--- config.mk ---
export PLATFORM = ihp-sg13g2
export DESIGN_NAME = digit_serial_adder_flat
export DESIGN_NICKNAME = d
export VERILOG_FILES = /design/src/rtl/digit_serial_adder_pkg.sv /design/src/rtl/digit_serial_adder_if.sv /design/src/rtl/digit_serial_adder_digit.sv /design/src/rtl/digit_serial_adder.sv /design/src/flat_wrapper.sv
export SDC_FILE = /design/constraint.sdc
export NUM_CORES = 1
export LEC_CHECK = 0
export BUFFER_PORTS_ARGS = -buffer_cell sg13g2_buf_1
export CAP_MARGIN = 20
export CORE_ASPECT_RATIO = 0.9
export CORE_UTILIZATION = 40
export CTS_CLUSTER_DIAMETER = 50
export CTS_CLUSTER_SIZE = 7
export DETAILED_ROUTE_END_ITERATION = 8
export PLACE_DENSITY = 0.73
export SETUP_SLACK_MARGIN = 0.2
export SLEW_MARGIN = 40
export SYNTH_ARGS = -nofsm -noshare
export SYNTH_HDL_FRONTEND = slang
export SYNTH_SLANG_ARGS = --single-unit
--- constraint.sdc ---
create_clock -name clk -period 0.9 [get_ports clk]
set_input_delay 0.045 -clock clk [delete_from_list [all_inputs] [get_ports clk]]
set_output_delay 0.045 -clock clk [all_outputs]
set_load 0.005 [all_outputs]
--- src/rtl/digit_serial_adder_pkg.sv ---
// Shared definitions for the digit-serial adder/subtractor.
//   state_e   : controller states (IDLE/RUN/DONE)
//   ndig      : number of digits per operand (WIDTH/DIGIT)
//   cnt_width : digit counter width, $clog2(NDIG) with a 1-bit floor
package digit_serial_adder_pkg;

  typedef enum logic [1:0] {
    IDLE = 2'd0,
    RUN  = 2'd1,
    DONE = 2'd2
  } state_e;

  function automatic int unsigned ndig(input int unsigned width, input int unsigned digit);
    // A zero DIGIT is rejected at elaboration; avoid dividing by it here.
    return (digit == 0) ? 1 : width / digit;
  endfunction

  function automatic int unsigned cnt_width(input int unsigned width, input int unsigned digit);
    int unsigned n;
    n = ndig(width, digit);
    return (n <= 1) ? 1 : $clog2(n);
  endfunction

endpackage

--- src/rtl/digit_serial_adder_if.sv ---
// Operand/result handshake bundle for digit_serial_adder.
//   master : operand producer / result consumer (drives in_valid, a, b, c_in,
//            sub, out_ready)
//   slave  : the adder (drives in_ready, out_valid, sum, carry_out, overflow)
interface digit_serial_adder_if #(
  parameter int unsigned WIDTH = 8
);

  logic             in_valid;
  logic             in_ready;
  logic [WIDTH-1:0] a;
  logic [WIDTH-1:0] b;
  logic             c_in;
  logic             sub;
  logic             out_valid;
  logic             out_ready;
  logic [WIDTH-1:0] sum;
  logic             carry_out;
  logic             overflow;

  modport master (
    output in_valid, a, b, c_in, sub, out_ready,
    input  in_ready, out_valid, sum, carry_out, overflow
  );

  modport slave (
    input  in_valid, a, b, c_in, sub, out_ready,
    output in_ready, out_valid, sum, carry_out, overflow
  );

endinterface

--- src/rtl/digit_serial_adder_digit.sv ---
// Combinational DIGIT-bit ripple adder built from 1-bit full-adder cells.
//   a_i, b_i : DIGIT-bit addend digits
//   c_i      : carry into bit 0
//   s_o      : DIGIT-bit sum digit
//   c_o      : carry out of the top bit
//   c_msb_o  : carry into the top bit (overflow detection)
module digit_adder #(
  parameter int unsigned DIGIT = 2
) (
  input  logic [DIGIT-1:0] a_i,
  input  logic [DIGIT-1:0] b_i,
  input  logic             c_i,
  output logic [DIGIT-1:0] s_o,
  output logic             c_o,
  output logic             c_msb_o
);

  logic [DIGIT:0] c;

  always_comb begin
    c    = '0;
    s_o  = '0;
    c[0] = c_i;
    for (int unsigned i = 0; i < DIGIT; i++) begin
      s_o[i]   = a_i[i] ^ b_i[i] ^ c[i];
      c[i+1]   = (a_i[i] & b_i[i]) | (c[i] & (a_i[i] ^ b_i[i]));
    end
  end

  assign c_o     = c[DIGIT];
  assign c_msb_o = c[DIGIT-1];

endmodule

--- src/rtl/digit_serial_adder.sv ---
// Digit-serial adder/subtractor. Consumes WIDTH-bit operands DIGIT bits per
// clock, LSB digit first, and presents the result through a valid/ready pair.
//   clk   : rising-edge clock
//   rst_n : asynchronous active-low reset
//   bus   : slave side of digit_serial_adder_if (operands in, result out)
// Mode: sub=0 computes A+B+c_in, sub=1 computes A-B-c_in (as A+~B+~c_in).
module digit_serial_adder
  import digit_serial_adder_pkg::*;
#(
  parameter int unsigned WIDTH = 8,
  parameter int unsigned DIGIT = 2
) (
  input  logic                 clk,
  input  logic                 rst_n,
  digit_serial_adder_if.slave  bus
);

  localparam int unsigned NDIG = ndig(WIDTH, DIGIT);
  localparam int unsigned CW   = cnt_width(WIDTH, DIGIT);
  localparam logic [CW-1:0] LAST = CW'(NDIG - 1);

  if (WIDTH < 1 || DIGIT < 1 || DIGIT > WIDTH || (WIDTH % DIGIT) != 0) begin : g_bad_params
    $error("digit_serial_adder: WIDTH must be a non-zero multiple of DIGIT");
  end

  state_e           state_q;
  logic [WIDTH-1:0] a_q;
  logic [WIDTH-1:0] b_q;
  logic             carry_q;
  logic [CW-1:0]    cnt_q;
  logic [WIDTH-1:0] sum_q;
  logic             cout_q;
  logic             ovf_q;
  logic             in_ready_q;
  logic             out_valid_q;

  logic [DIGIT-1:0] dig_s;
  logic             dig_c;
  logic             dig_cm;
  logic [WIDTH-1:0] acc_d;

  digit_adder #(.DIGIT(DIGIT)) u_digit (
    .a_i     (a_q[DIGIT-1:0]),
    .b_i     (b_q[DIGIT-1:0]),
    .c_i     (carry_q),
    .s_o     (dig_s),
    .c_o     (dig_c),
    .c_msb_o (dig_cm)
  );

  // The A register doubles as the sum shift register: each digit consumed from
  // the bottom frees room for the result digit at the top, so after NDIG shifts
  // it holds the full sum. The visible sum is copied only on the final digit so
  // the output stays still while the operation is in flight.
  assign acc_d = WIDTH'({dig_s, a_q} >> DIGIT);

  always_ff @(posedge clk or negedge rst_n) begin
    if (!rst_n) begin
      state_q     <= IDLE;
      a_q         <= '0;
      b_q         <= '0;
      carry_q     <= 1'b0;
      cnt_q       <= '0;
      sum_q       <= '0;
      cout_q      <= 1'b0;
      ovf_q       <= 1'b0;
      in_ready_q  <= 1'b1;
      out_valid_q <= 1'b0;
    end else begin
      case (state_q)
        IDLE: begin
          if (bus.in_valid) begin
            a_q        <= bus.a;
            b_q        <= bus.sub ? ~bus.b : bus.b;
            carry_q    <= bus.c_in ^ bus.sub;
            cnt_q      <= '0;
            in_ready_q <= 1'b0;
            state_q    <= RUN;
          end
        end
        RUN: begin
          a_q     <= acc_d;
          b_q     <= b_q >> DIGIT;
          carry_q <= dig_c;
          if (cnt_q == LAST) begin
            sum_q       <= acc_d;
            cout_q      <= dig_c;
            ovf_q       <= dig_cm ^ dig_c;
            out_valid_q <= 1'b1;
            state_q     <= DONE;
          end else begin
            cnt_q <= cnt_q + CW'(1);
          end
        end
        DONE: begin
          if (bus.out_ready) begin
            out_valid_q <= 1'b0;
            in_ready_q  <= 1'b1;
            state_q     <= IDLE;
          end
        end
        default: begin
          out_valid_q <= 1'b0;
          in_ready_q  <= 1'b1;
          state_q     <= IDLE;
        end
      endcase
    end
  end

  assign bus.in_ready  = in_ready_q;
  assign bus.out_valid = out_valid_q;
  assign bus.sum       = sum_q;
  assign bus.carry_out = cout_q;
  assign bus.overflow  = ovf_q;

endmodule

--- src/flat_wrapper.sv ---
// flat-port wrapper written by rule: the top's interface ports become plain ports
module digit_serial_adder_flat import digit_serial_adder_pkg::*;
#(
  parameter int unsigned WIDTH = 8,
  parameter int unsigned DIGIT = 2
)
  (clk, rst_n, bus_in_valid, bus_a, bus_b, bus_c_in, bus_sub, bus_out_ready, bus_in_ready, bus_out_valid, bus_sum, bus_carry_out, bus_overflow);
  digit_serial_adder_if #(.WIDTH(WIDTH)) bus_i ();
  input  logic clk;
  input  logic rst_n;
  input wire logic [$bits(bus_i.in_valid)-1:0] bus_in_valid;
  input wire logic [$bits(bus_i.a)-1:0] bus_a;
  input wire logic [$bits(bus_i.b)-1:0] bus_b;
  input wire logic [$bits(bus_i.c_in)-1:0] bus_c_in;
  input wire logic [$bits(bus_i.sub)-1:0] bus_sub;
  input wire logic [$bits(bus_i.out_ready)-1:0] bus_out_ready;
  output wire logic [$bits(bus_i.in_ready)-1:0] bus_in_ready;
  output wire logic [$bits(bus_i.out_valid)-1:0] bus_out_valid;
  output wire logic [$bits(bus_i.sum)-1:0] bus_sum;
  output wire logic [$bits(bus_i.carry_out)-1:0] bus_carry_out;
  output wire logic [$bits(bus_i.overflow)-1:0] bus_overflow;
  assign bus_i.in_valid = bus_in_valid;
  assign bus_i.a = bus_a;
  assign bus_i.b = bus_b;
  assign bus_i.c_in = bus_c_in;
  assign bus_i.sub = bus_sub;
  assign bus_i.out_ready = bus_out_ready;
  assign bus_in_ready = bus_i.in_ready;
  assign bus_out_valid = bus_i.out_valid;
  assign bus_sum = bus_i.sum;
  assign bus_carry_out = bus_i.carry_out;
  assign bus_overflow = bus_i.overflow;
  digit_serial_adder #(.WIDTH(WIDTH), .DIGIT(DIGIT)) u_core (.clk(clk), .rst_n(rst_n), .bus(bus_i));
endmodule
==> results of run 1 <==
## cell usage after synthesis (all sizes together)
cell type	n	area, sq um
xor2	4	58.1
or2	2	18.1
a21oi	7	63.5
nor2	6	43.5
nor4	1	10.9
buf	9	123
and3	1	12.7
and2	2	18.1
a21o	3	38.1
nand2	5	36.3
nand3	1	9.07
mux2	9	163
dfrbpq	33	1620
a22oi	24	260
xnor2	9	131
nor3	1	9.07
inv	17	98.0
nand2b	1	9.07
nor2b	7	70.8
o21ai	17	154
## final timing paths
kind,start,to,cells past startpoint
max,u_core.state_q[0],u_core.b_q[3],6
min,bus_a[1],u_core.a_q[1],3
max reg2reg,u_core.state_q[0],u_core.b_q[3],6
min reg2reg,u_core.bus.carry_out,u_core.bus.carry_out,2
max in group asynchronous,rst_n,u_core.state_q[1],2
min in group asynchronous,rst_n,u_core.b_q[2],1
## flip-flops by register name, indices dropped and copies added, names as in the netlist
register and count:
u_core.a_q 8, u_core.b_q 8, u_core.bus.carry_out 1, u_core.bus.in_ready 1, u_core.bus.out_valid 1, u_core.bus.overflow 1, u_core.bus.sum 8, u_core.carry_q 1
u_core.cnt_q 2, u_core.state_q 2
## repair_timing
item,in CTS,in global routing
setup buffers,13,1
gates resized for setup,11,14
endpoints found under the setup margin,33,33
pin swaps,13,5
## where the power goes
part           internal [W]  switching (W)  total [W]
clock              0.000389       0.000368   0.000757
sequential          0.00302       0.000306    0.00332
combinational       0.00128        0.00117    0.00244
total               0.00468        0.00184    0.00652
## worst max-delay path, cell delays in order, from the launching register on
cell	delay, ns
dfrbpq_2	0.20
buf_2	0.08
o21ai_1	0.17
buf_1	0.11
buf_1	0.07
buf_1	0.08
a21oi_2	0.05
## metal layers
| layer | vias to the layer above | track usage (%) |
|---|---|---|
| Metal5 | - | 0 |
| Metal4 | 0 | 0 |
| Metal3 | 30 | 8.72 |
| Metal2 | 588 | 15.3 |
| Metal1 | 738 | - |
## logic make-up after synthesis
kind of cell / count (synthesis) / synth area share, %
DFF: 33 / 54.9
and+or+nand+nor: 27 / 8.07
buffers and inverters: 26 / 7.52
xor gates and xnor gates: 13 / 6.41
muxes: 9 / 5.55
AOI/OAI and AO/OA: 51 / 17.5
## final cells by class
type | instances | area [sq um]
Clock buffer | 9 | 131
Clock inverter | 7 | 38.1
Fill cell | 400 | 3390
Inverter | 17 | 99.8
Multi-Input combinational cell | 100 | 1160
Sequential cell | 33 | 1620
Timing Repair Buffer | 76 | 688
## cell usage in the layout, fill, tap and decap left out, types with 3 or more instances in the layout
cell type / synthesis / layout
nor2b_2: 2 / 5
nor2_1: 6 / 6
nand2_1: 5 / 4
mux2_1: 9 / 9
a22oi_1: 24 / 24
buf_1: 1 / 55
xnor2_1: 9 / 9
xor2_1: 4 / 4
buf_8: 3 / 6
o21ai_1: 17 / 17
a21oi_2: 0 / 5
dfrbpq_1: 33 / 29
dfrbpq_2: 0 / 4
a21o_1: 3 / 3
buf_4: 0 / 11
buf_2: 5 / 13
inv_1: 16 / 22
## per-stage QoR
step | setup TNS, ns | setup WS, ns | std cells
finish | 0 | 0.0276 | 242
global route | -0.0592 | -0.0199 | 242
CTS | 0 | 0.0458 | 241
detailed placement | 0 | 0.0132 | 212
global placement | 0 | 0.0397 | 212
floorplan | 0 | 0.0614 | 159
==> results.ini, run 1 <==
[status]
outcome = complete, no violations

[drt]
vias_per_cell = 5.60
first_iter_violations = 62
antenna_left = 0
wl_metal4_microns = 127
drt-total-wl_microns = 5690
routedWlPerCell_microns = 23.5
drtPass1Iterations = 4
wl_metal3_microns = 2410
wl_metal2_microns = 3150
drc = 0
vias = 1356
top_layer_used = Metal4

[sta]
hold_slack_ns = 0.0279
drv_fanout = 0
setup_viol = 0
rsz0062_at_grt = true
fmax_ghz = 1.15
min_period_over_period_pct = 96.9
finalHoldViolCount = 0
slew_violations = 0
max_slew.worst_pin.slew_ns = 0.220
relSlewSlack_pct = 91.2
final.setup_skew_ns = 0.00454
min_period_ns = 0.872

[power_and_ir_drop]
vdd_drop_max_mv = 18.5
finalPower_w = 0.00652
power_density_mw_per_mm2 = 1740
leakage_nw = 234

[critical_path]
cp-start-kind = flip-flop
r2r_slack_ns = 0.03
worst-endpoint-required_ns = 1.01
worstSetupPathType = flip-flop to flip-flop
cp.arrival_ns = 0.99
critPathCaptureType = flip-flop
worstPathMaxFanout = 5

[die]
die_h_microns = 116
core_sq_mm = 0.00713
die_w_microns = 125
rows = 21
nWellTaps = 0
ios = 34
start_util_pct = 41.3
die-area_sq_mm = 0.0146

[job]
drv_cap = 0

[layout]
drive_gt1_share_pct = 20.2
nets = 259
final_cell_area_sq_mm = 0.00374
diodes = 0
synthToLayoutAreaGrowth_pct = 27.0
final_util_pct = 52.5

[yosys]
syn-cell-area_sq_mm = 0.00294
ys_warn_count = 1
synth.net_count = 181
synth-seq-cells = 33
synth_area_per_cell_sq_um = 18.5
synth_cells = 159
synth.distinct_cells = 24
yosysSeqAreaShare_pct = 54.9

[placement]
port-buffer-count = 33
gp_congestion = 0.473
hpwl_microns = 4230
post_dp_cell_area_sq_mm = 0.00335

[global_routing]
antenna_found_initial = 0
grt_usage_pct = 5.81
grt_pass1_wl_microns = 9090
grt_pass1_vias = 1430
grt_max_degree = 9
grt.overflow.total = 0

[clock_tree]
clock-sinks = 33
cts_hold_buf = 0
htree_levels = 3
cts_buffers = 9
insertion_delay_ns = 0.23
cts_root_buf = buf_4
cts_tree = done
cts.path.max_buffers = 2
cts.clk_slew.worst_paths_ns = 0.04

[min_path]
hp-class = primary input to flip-flop

Note: power is estimated with default switching activity, not from simulation.
==> run 2: changes to the inputs <==
Settings changed: CELL_PAD_IN_SITES_DETAIL_PLACEMENT set to 1, CELL_PAD_IN_SITES_GLOBAL_PLACEMENT set to 1, PLACE_DENSITY 0.73 to 0.86, SKIP_CTS_REPAIR_TIMING set to 1.
==> run 2 against run 1 <==
Worst hold slack better by 0.0015 ns; via count is 4.2% higher; global-route usage hardly changed; register-to-register slack hardly changed; maximum frequency is 0.87% lower; clock skew is 0.0014 ns higher; largest power group unchanged; critical path depth is 2 lower; design area is 3.0% higher; power is 5.2% higher; critical path type unchanged; die area stayed put; wire length is 8.7% higher.
==> results.ini, run 2 (synthesis results as in run 1) <==
[job]
drv_cap = 0  ; unchanged

[global_routing]
grt_pass1_wl_microns = 9150  ; +0.72%
grt.overflow.total = 0  ; unchanged
grt_usage_pct = 5.81  ; +0.0070 points
grt_max_degree = 9  ; unchanged
antenna_found_initial = 0  ; unchanged
grt_pass1_vias = 1477  ; +3.3%

[sta]
rsz0062_at_grt = true
finalHoldViolCount = 0  ; unchanged
setup_viol = 0  ; unchanged
drv_fanout = 0  ; unchanged
relSlewSlack_pct = 92.9  ; +1.6 points
min_period_over_period_pct = 97.8  ; +0.85 points
slew_violations = 0  ; unchanged
min_period_ns = 0.880  ; +0.00768 ns
fin_ws_ns = 0.0199  ; -0.00768 ns
max_slew.worst_pin.slew_ns = 0.179  ; -0.0405 ns
fmax_ghz = 1.14  ; -0.87%
final.setup_skew_ns = 0.00591  ; +0.00137 ns

[critical_path]
r2r_cells = 4  ; -2
worstReg2RegEnd = u_core.bus.sum[3]
critPathTopFamily = simple AND/OR/NAND/NOR gates
cp.arrival_ns = 0.99  ; about the same
worst-endpoint-required_ns = 1.01  ; about the same
cp-startpoint = u_core.state_q[0]
worstSetupEndpoint = u_core.bus.sum[3]
rr_startpoint = u_core.state_q[0]
worst-path-stages = 4  ; -2
critPathCaptureType = flip-flop
cp-start-kind = flip-flop
r2r_slack_ns = 0.02  ; about the same
cp_cell_sequence = nor2b_2 > and3_2 > buf_8 > mux2_1
cp_slowest_stage_delay_ns = 0.22  ; +0.02 ns
crit_buf_inv = 1  ; -3
worstSetupPathType = flip-flop to flip-flop
slowest_stage = dfrbpq_2
worstPathMaxFanout = 8  ; +3

[die]
die-area_sq_mm = 0.0146  ; unchanged
start_util_pct = 41.3  ; unchanged
nWellTaps = 0  ; unchanged
die_w_microns = 125  ; unchanged
core_sq_mm = 0.00713  ; unchanged
ios = 34  ; unchanged
rows = 21  ; unchanged
die_h_microns = 116  ; unchanged

[placement]
place_ws_ns = -0.00227  ; -0.0155 ns
gp_congestion = 0.514  ; +8.7%
hpwl_microns = 4530  ; +6.9%
dp.cells = 212  ; unchanged
port-buffer-count = 33  ; unchanged

[layout]
final_cell_mix = 53 x buf_1, 29 x dfrbpq_1, 24 x a22oi_1
drive_gt1_share_pct = 19.2  ; -1.1 points
nets = 257  ; -0.77%
diodes = 0  ; unchanged
fillCellCount = 477  ; +19%
final_common_cell = buf_1
multi_input_area_sq_mm = 0.00113  ; -2.3%
instances_no_fill = 240  ; -0.83%
final-seq-area_sq_mm = 0.00162  ; unchanged
synthToLayoutAreaGrowth_pct = 30.7

[min_path]
hold_depth = 3  ; unchanged
hold_start = bus_a[1]
hp-class = primary input to flip-flop

[drt]
antenna_left = 0  ; unchanged
vias = 1413  ; +4.2%
drc = 0  ; unchanged
drt-total-wl_microns = 6190  ; +8.7%
vias_per_cell = 5.89  ; +5.1%
routedWlPerCell_microns = 25.8  ; +9.6%
first_iter_violations = 71  ; +15%
drtPass1Iterations = 4  ; unchanged

[clock_tree]
cts.path.max_buffers = 2  ; unchanged
clock-sinks = 33  ; unchanged
cts_root_buf = buf_4
cts_buffers = 9  ; unchanged
insertion_delay_ns = 0.23  ; about the same
htree_levels = 3  ; unchanged
cts.clk_slew.worst_paths_ns = 0.04  ; about the same
cts_tree = done

[power_and_ir_drop]
p_comb_share_pct = 39.8  ; +2.4 points
netSwitchingPower_w = 0.00192  ; +4.5%
leakage_nw = 207  ; -12%
power.internal_w = 0.00494  ; +5.5%
power_frac_clock_pct = 11.1  ; -0.5 points
power_density_mw_per_mm2 = 1780  ; +2.2%
vdd_drop_max_mv = 9.32  ; -50%
pwr-share-seq_pct = 49.0  ; -1.9 points
netSwitchingFraction_pct = 28.0  ; -0.20 points

[status]
outcome = complete, no violations

-- run 2: cell count changes in the layout (fill, tap and decap cells not counted) --
cell / previous run / this run
buf_2: 13 / 5
buf_8: 6 / 11
a21oi_1: 2 / 5
a21oi_2: 5 / 2
buf_1: 55 / 53
buf_16: 0 / 2
buf_4: 11 / 12
inv_1: 22 / 21
inv_2: 1 / 2
nor4_1: 0 / 1
nor4_2: 1 / 0
-- run 2: area by class of cell --
| cell class | count | share of cell area (%) |
|---|---|---|
| inverters | 17 | 2.64 |
| multi-input cells | 100 | 29.4 |
| clock inverters | 7 | 0.990 |
| clock buffers | 9 | 3.39 |
| flip-flops and latches | 33 | 42.2 |
| repair buffers | 74 | 21.4 |
-- run 2: worst min path at each step --
stage	endpoint	slack, ns
after CTS	u_core.a_q[1]	0.02
after global routing	u_core.a_q[1]	0.01
final	u_core.a_q[1]	0.03
after global placement	u_core.a_q[3]	0.25
after detailed placement	u_core.a_q[1]	0.26
after floorplan	u_core.a_q[0]	0.14
-- run 2: per-stage QoR --
stage | TNS [ns] | hold slack, ns | instance area (sq um) | utilization, % | power (W)
global placement | 0 | 0.254 | 3370 | 47.4 | 0.00534
detailed placement | -0.00424 | 0.257 | 3370 | 47.4 | 0.00546
finish | 0 | 0.0293 | 3850 | 54.0 | 0.00686
CTS | -0.0703 | 0.0160 | 3540 | 49.7 | 0.00623
global route | -0.158 | 0.0136 | 3850 | 54.0 | 0.00730
floorplan | 0 | 0.142 | 2990 | - | 0.00479
-- run 2: worst register-to-register path: stages, from the launching register on --
cell,delay (ns)
dfrbpq_2,0.22
nor2b_2,0.13
and3_2,0.17
buf_8,0.10
mux2_1,0.15
-- run 2: routing by layer --
| layer | share of wire [%] | up-vias | track usage (%) | wire (microns) |
|---|---|---|---|---|
| Metal5 | 0 | - | 0 | 0 |
| Metal4 | 1.7 | 0 | 0 | 107 |
| Metal3 | 42 | 25 | 9.18 | 2610 |
| Metal2 | 56 | 649 | 14.7 | 3470 |
| Metal1 | - | 739 | - | - |
-- run 2: power by group through the flow --
stage               sequential (W)  clock (W)  combinational, W
global placement           0.00336          0           0.00198
CTS                        0.00336   0.000788           0.00208
floorplan                  0.00329          0           0.00151
global route               0.00342   0.000863           0.00302
finish                     0.00336   0.000765           0.00273
detailed placement         0.00339          0           0.00207
==> run 3: changes to the inputs <==
Settings changed: BUFFER_PORTS_ARGS -buffer_cell sg13g2_buf_1 to unset, DONT_BUFFER_PORTS set to 1, PLACE_DENSITY 0.86 to 0.79.
==> run 3 against run 2 <==
The flow now finishes with violations (hold timing); die area did not move; sequential share of layout area increased by 4.2 points; clock power shrank 1%; clock-buffer cell count stayed put; final cell count is 16% lower; worst hold slack lost 0.11 ns; via count shrank 6.2%; combinational power decreased by 17%; maximum frequency is 3.2% higher; power down 6.4%; wire length is 2.5% lower; utilization decreased by 4.9 points; critical endpoint is now u_core.a_q[2].
==> results.ini, run 3 (synthesis results as in run 1) <==
[drt]
first_iter_violations = 62  ; -13%
drt-total-wl_microns = 6030  ; -2.5%
vias = 1325  ; -6.2%
routedWlPerCell_microns = 29.9  ; +16%
drc = 0  ; unchanged
vias_per_cell = 6.56  ; +11%
drtPass1Iterations = 4  ; unchanged
antenna_left = 0  ; unchanged

[power_and_ir_drop]
p_comb_share_pct = 35.2  ; -4.6 points
vdd_drop_max_mv = 8.21  ; -12%
leakage_nw = 231  ; +12%
power.internal_w = 0.00462  ; -6.5%
power_frac_clock_pct = 11.7  ; +0.6 points
pwr-share-seq_pct = 53.1  ; +4.1 points
netSwitchingFraction_pct = 28.1  ; +0.050 points
netSwitchingPower_w = 0.00180  ; -6.3%
power_density_mw_per_mm2 = 1840  ; +3.0%

[sta]
min_period_over_period_pct = 94.8  ; -3.0 points
slew_violations = 0  ; unchanged
hold_slack_ns = -0.0784  ; -0.108 ns
fmax_ghz = 1.17  ; +3.2%
min_period_ns = 0.853  ; -0.0269 ns
final.setup.tns_ns = 0  ; unchanged
max_slew.worst_pin.slew_ns = 0.167  ; -0.0125 ns
drv_fanout = 0  ; unchanged
finalHoldViolCount = 33  ; +33
fin_ws_ns = 0.0468  ; +0.0269 ns
final.setup_skew_ns = 0.00481  ; -0.00110 ns
rsz0062_at_grt = true
relSlewSlack_pct = 93.4  ; +0.50 points
setup_viol = 0  ; unchanged

[placement]
port-buffer-count = 0  ; -100%
dp.cells = 170  ; -20%
place_ws_ns = -0.0159  ; -0.0136 ns
gp_congestion = 0.499  ; -2.9%
hpwl_microns = 4250  ; -6.1%
post_dp_cell_area_sq_mm = 0.00302  ; -10%

[layout]
final_common_cell = dfrbpq_1
instances_no_fill = 202  ; -16%
final_cell_mix = 29 x dfrbpq_1, 24 x a22oi_1, 22 x inv_1
diodes = 0  ; unchanged
nets = 219  ; -15%
final_cell_area_sq_mm = 0.00350  ; -9.1%
drive_gt1_share_pct = 19.8  ; +0.64 points
synthToLayoutAreaGrowth_pct = 18.8

[global_routing]
grt_pass1_wl_microns = 9170  ; +0.15%
antenna_found_initial = 0  ; unchanged
use_metal2_pct = 14.8  ; +0.13 points
grt_pass1_vias = 1322  ; -10%
top_usage_layer = Metal2
gr-usage-metal4_pct = 0  ; unchanged
grt_use_metal3_pct = 8.99  ; -0.20 points
grt_max_degree = 34  ; +25
grt.overflow.total = 0  ; unchanged
grt_usage_pct = 5.78  ; -0.028 points

[die]
ios = 34  ; unchanged
start_util_pct = 41.3  ; unchanged
rows = 21  ; unchanged
nWellTaps = 0  ; unchanged
die-area_sq_mm = 0.0146  ; unchanged
core_sq_mm = 0.00713  ; unchanged
die_w_microns = 125  ; unchanged
die_h_microns = 116  ; unchanged

[clock_tree]
cts.path.max_buffers = 2  ; unchanged
htree_levels = 3  ; unchanged
clock-sinks = 33  ; unchanged
cts_root_buf = buf_4
cts.clk_slew.worst_paths_ns = 0.04  ; about the same
cts_tree = done
cts_buffers = 9  ; unchanged
insertion_delay_ns = 0.22  ; about the same

[critical_path]
critPathCaptureType = flip-flop
cp-start-kind = flip-flop
worstPathMaxFanout = 6  ; -2
cp.arrival_ns = 0.93  ; -0.06 ns
worst-endpoint-required_ns = 0.98  ; -0.03 ns
worstSetupPathType = flip-flop to flip-flop

[job]
drv_cap = 0  ; unchanged

[min_path]
hp-class = primary input to async pin

[status]
violations = hold timing
outcome = finished, violations left

-- run 3: cell types whose count changed in the layout (fill, tap and decap cells not counted), moves of 2 or more --
cell           before  now
buf_2               5    7
dlygate4sd3_1       0    8
buf_1              53   12
buf_16              2    0
buf_8              11    7
-- run 3: worst paths after layout --
check | startpoint | end | slack [ns] | depth (start not counted)
min | rst_n | u_core.bus.in_ready | -0.08 | 0
max in group asynchronous | rst_n | u_core.a_q[1] | 0.95 | 0
max | u_core.state_q[0] | u_core.a_q[2] | 0.05 | 6
min reg2reg | u_core.b_q[4] | u_core.b_q[4] | 0.31 | 2
max reg2reg | u_core.state_q[0] | u_core.a_q[2] | 0.05 | 6
min in group clk | bus_b[7] | u_core.b_q[7] | 0.01 | 3
-- run 3: critical path, stage by stage (launching register included) --
cell and delay [ns]:
dfrbpq_2 0.20, nor2b_2 0.11, buf_1 0.09, buf_8 0.08, buf_2 0.10, a22oi_1 0.07, o21ai_1 0.06
-- run 3: power by group through the flow --
stage               clock network [W]  registers (W)  logic, W
finish                       0.000754        0.00341   0.00226
global route                 0.000851        0.00349   0.00252
CTS                          0.000777        0.00343   0.00188
detailed placement                  0        0.00345   0.00186
global placement                    0        0.00341   0.00176
floorplan                           0        0.00329   0.00151
-- run 3: layer usage --
layer / up-vias / routed length (microns)
Metal1: 658 / -
Metal2: 623 / 3310
Metal3: 42 / 2500
Metal4: 2 / 207
Metal5: - / 16
-- run 3: metrics by stage --
step | hold WS, ns | total power [W] | utilization [%]
2_1_floorplan | 0.142 | 0.00479 | -
3_3_place_gp | 0.165 | 0.00517 | 42.4
3_5_place_dp | 0.158 | 0.00531 | 42.4
4_1_cts | -0.0793 | 0.00608 | 44.8
5_1_grt | -0.103 | 0.00686 | 49.1
6_report | -0.0784 | 0.00642 | 49.1
-- run 3: area by class of cell --
class	count	area, sq um
fillers	468	3630
inverters	17	99.8
repair buffers	36	475
clock buffers	9	131
multi-input cells	100	1130
clock inverters	7	38.1
flip-flops and latches	33	1620
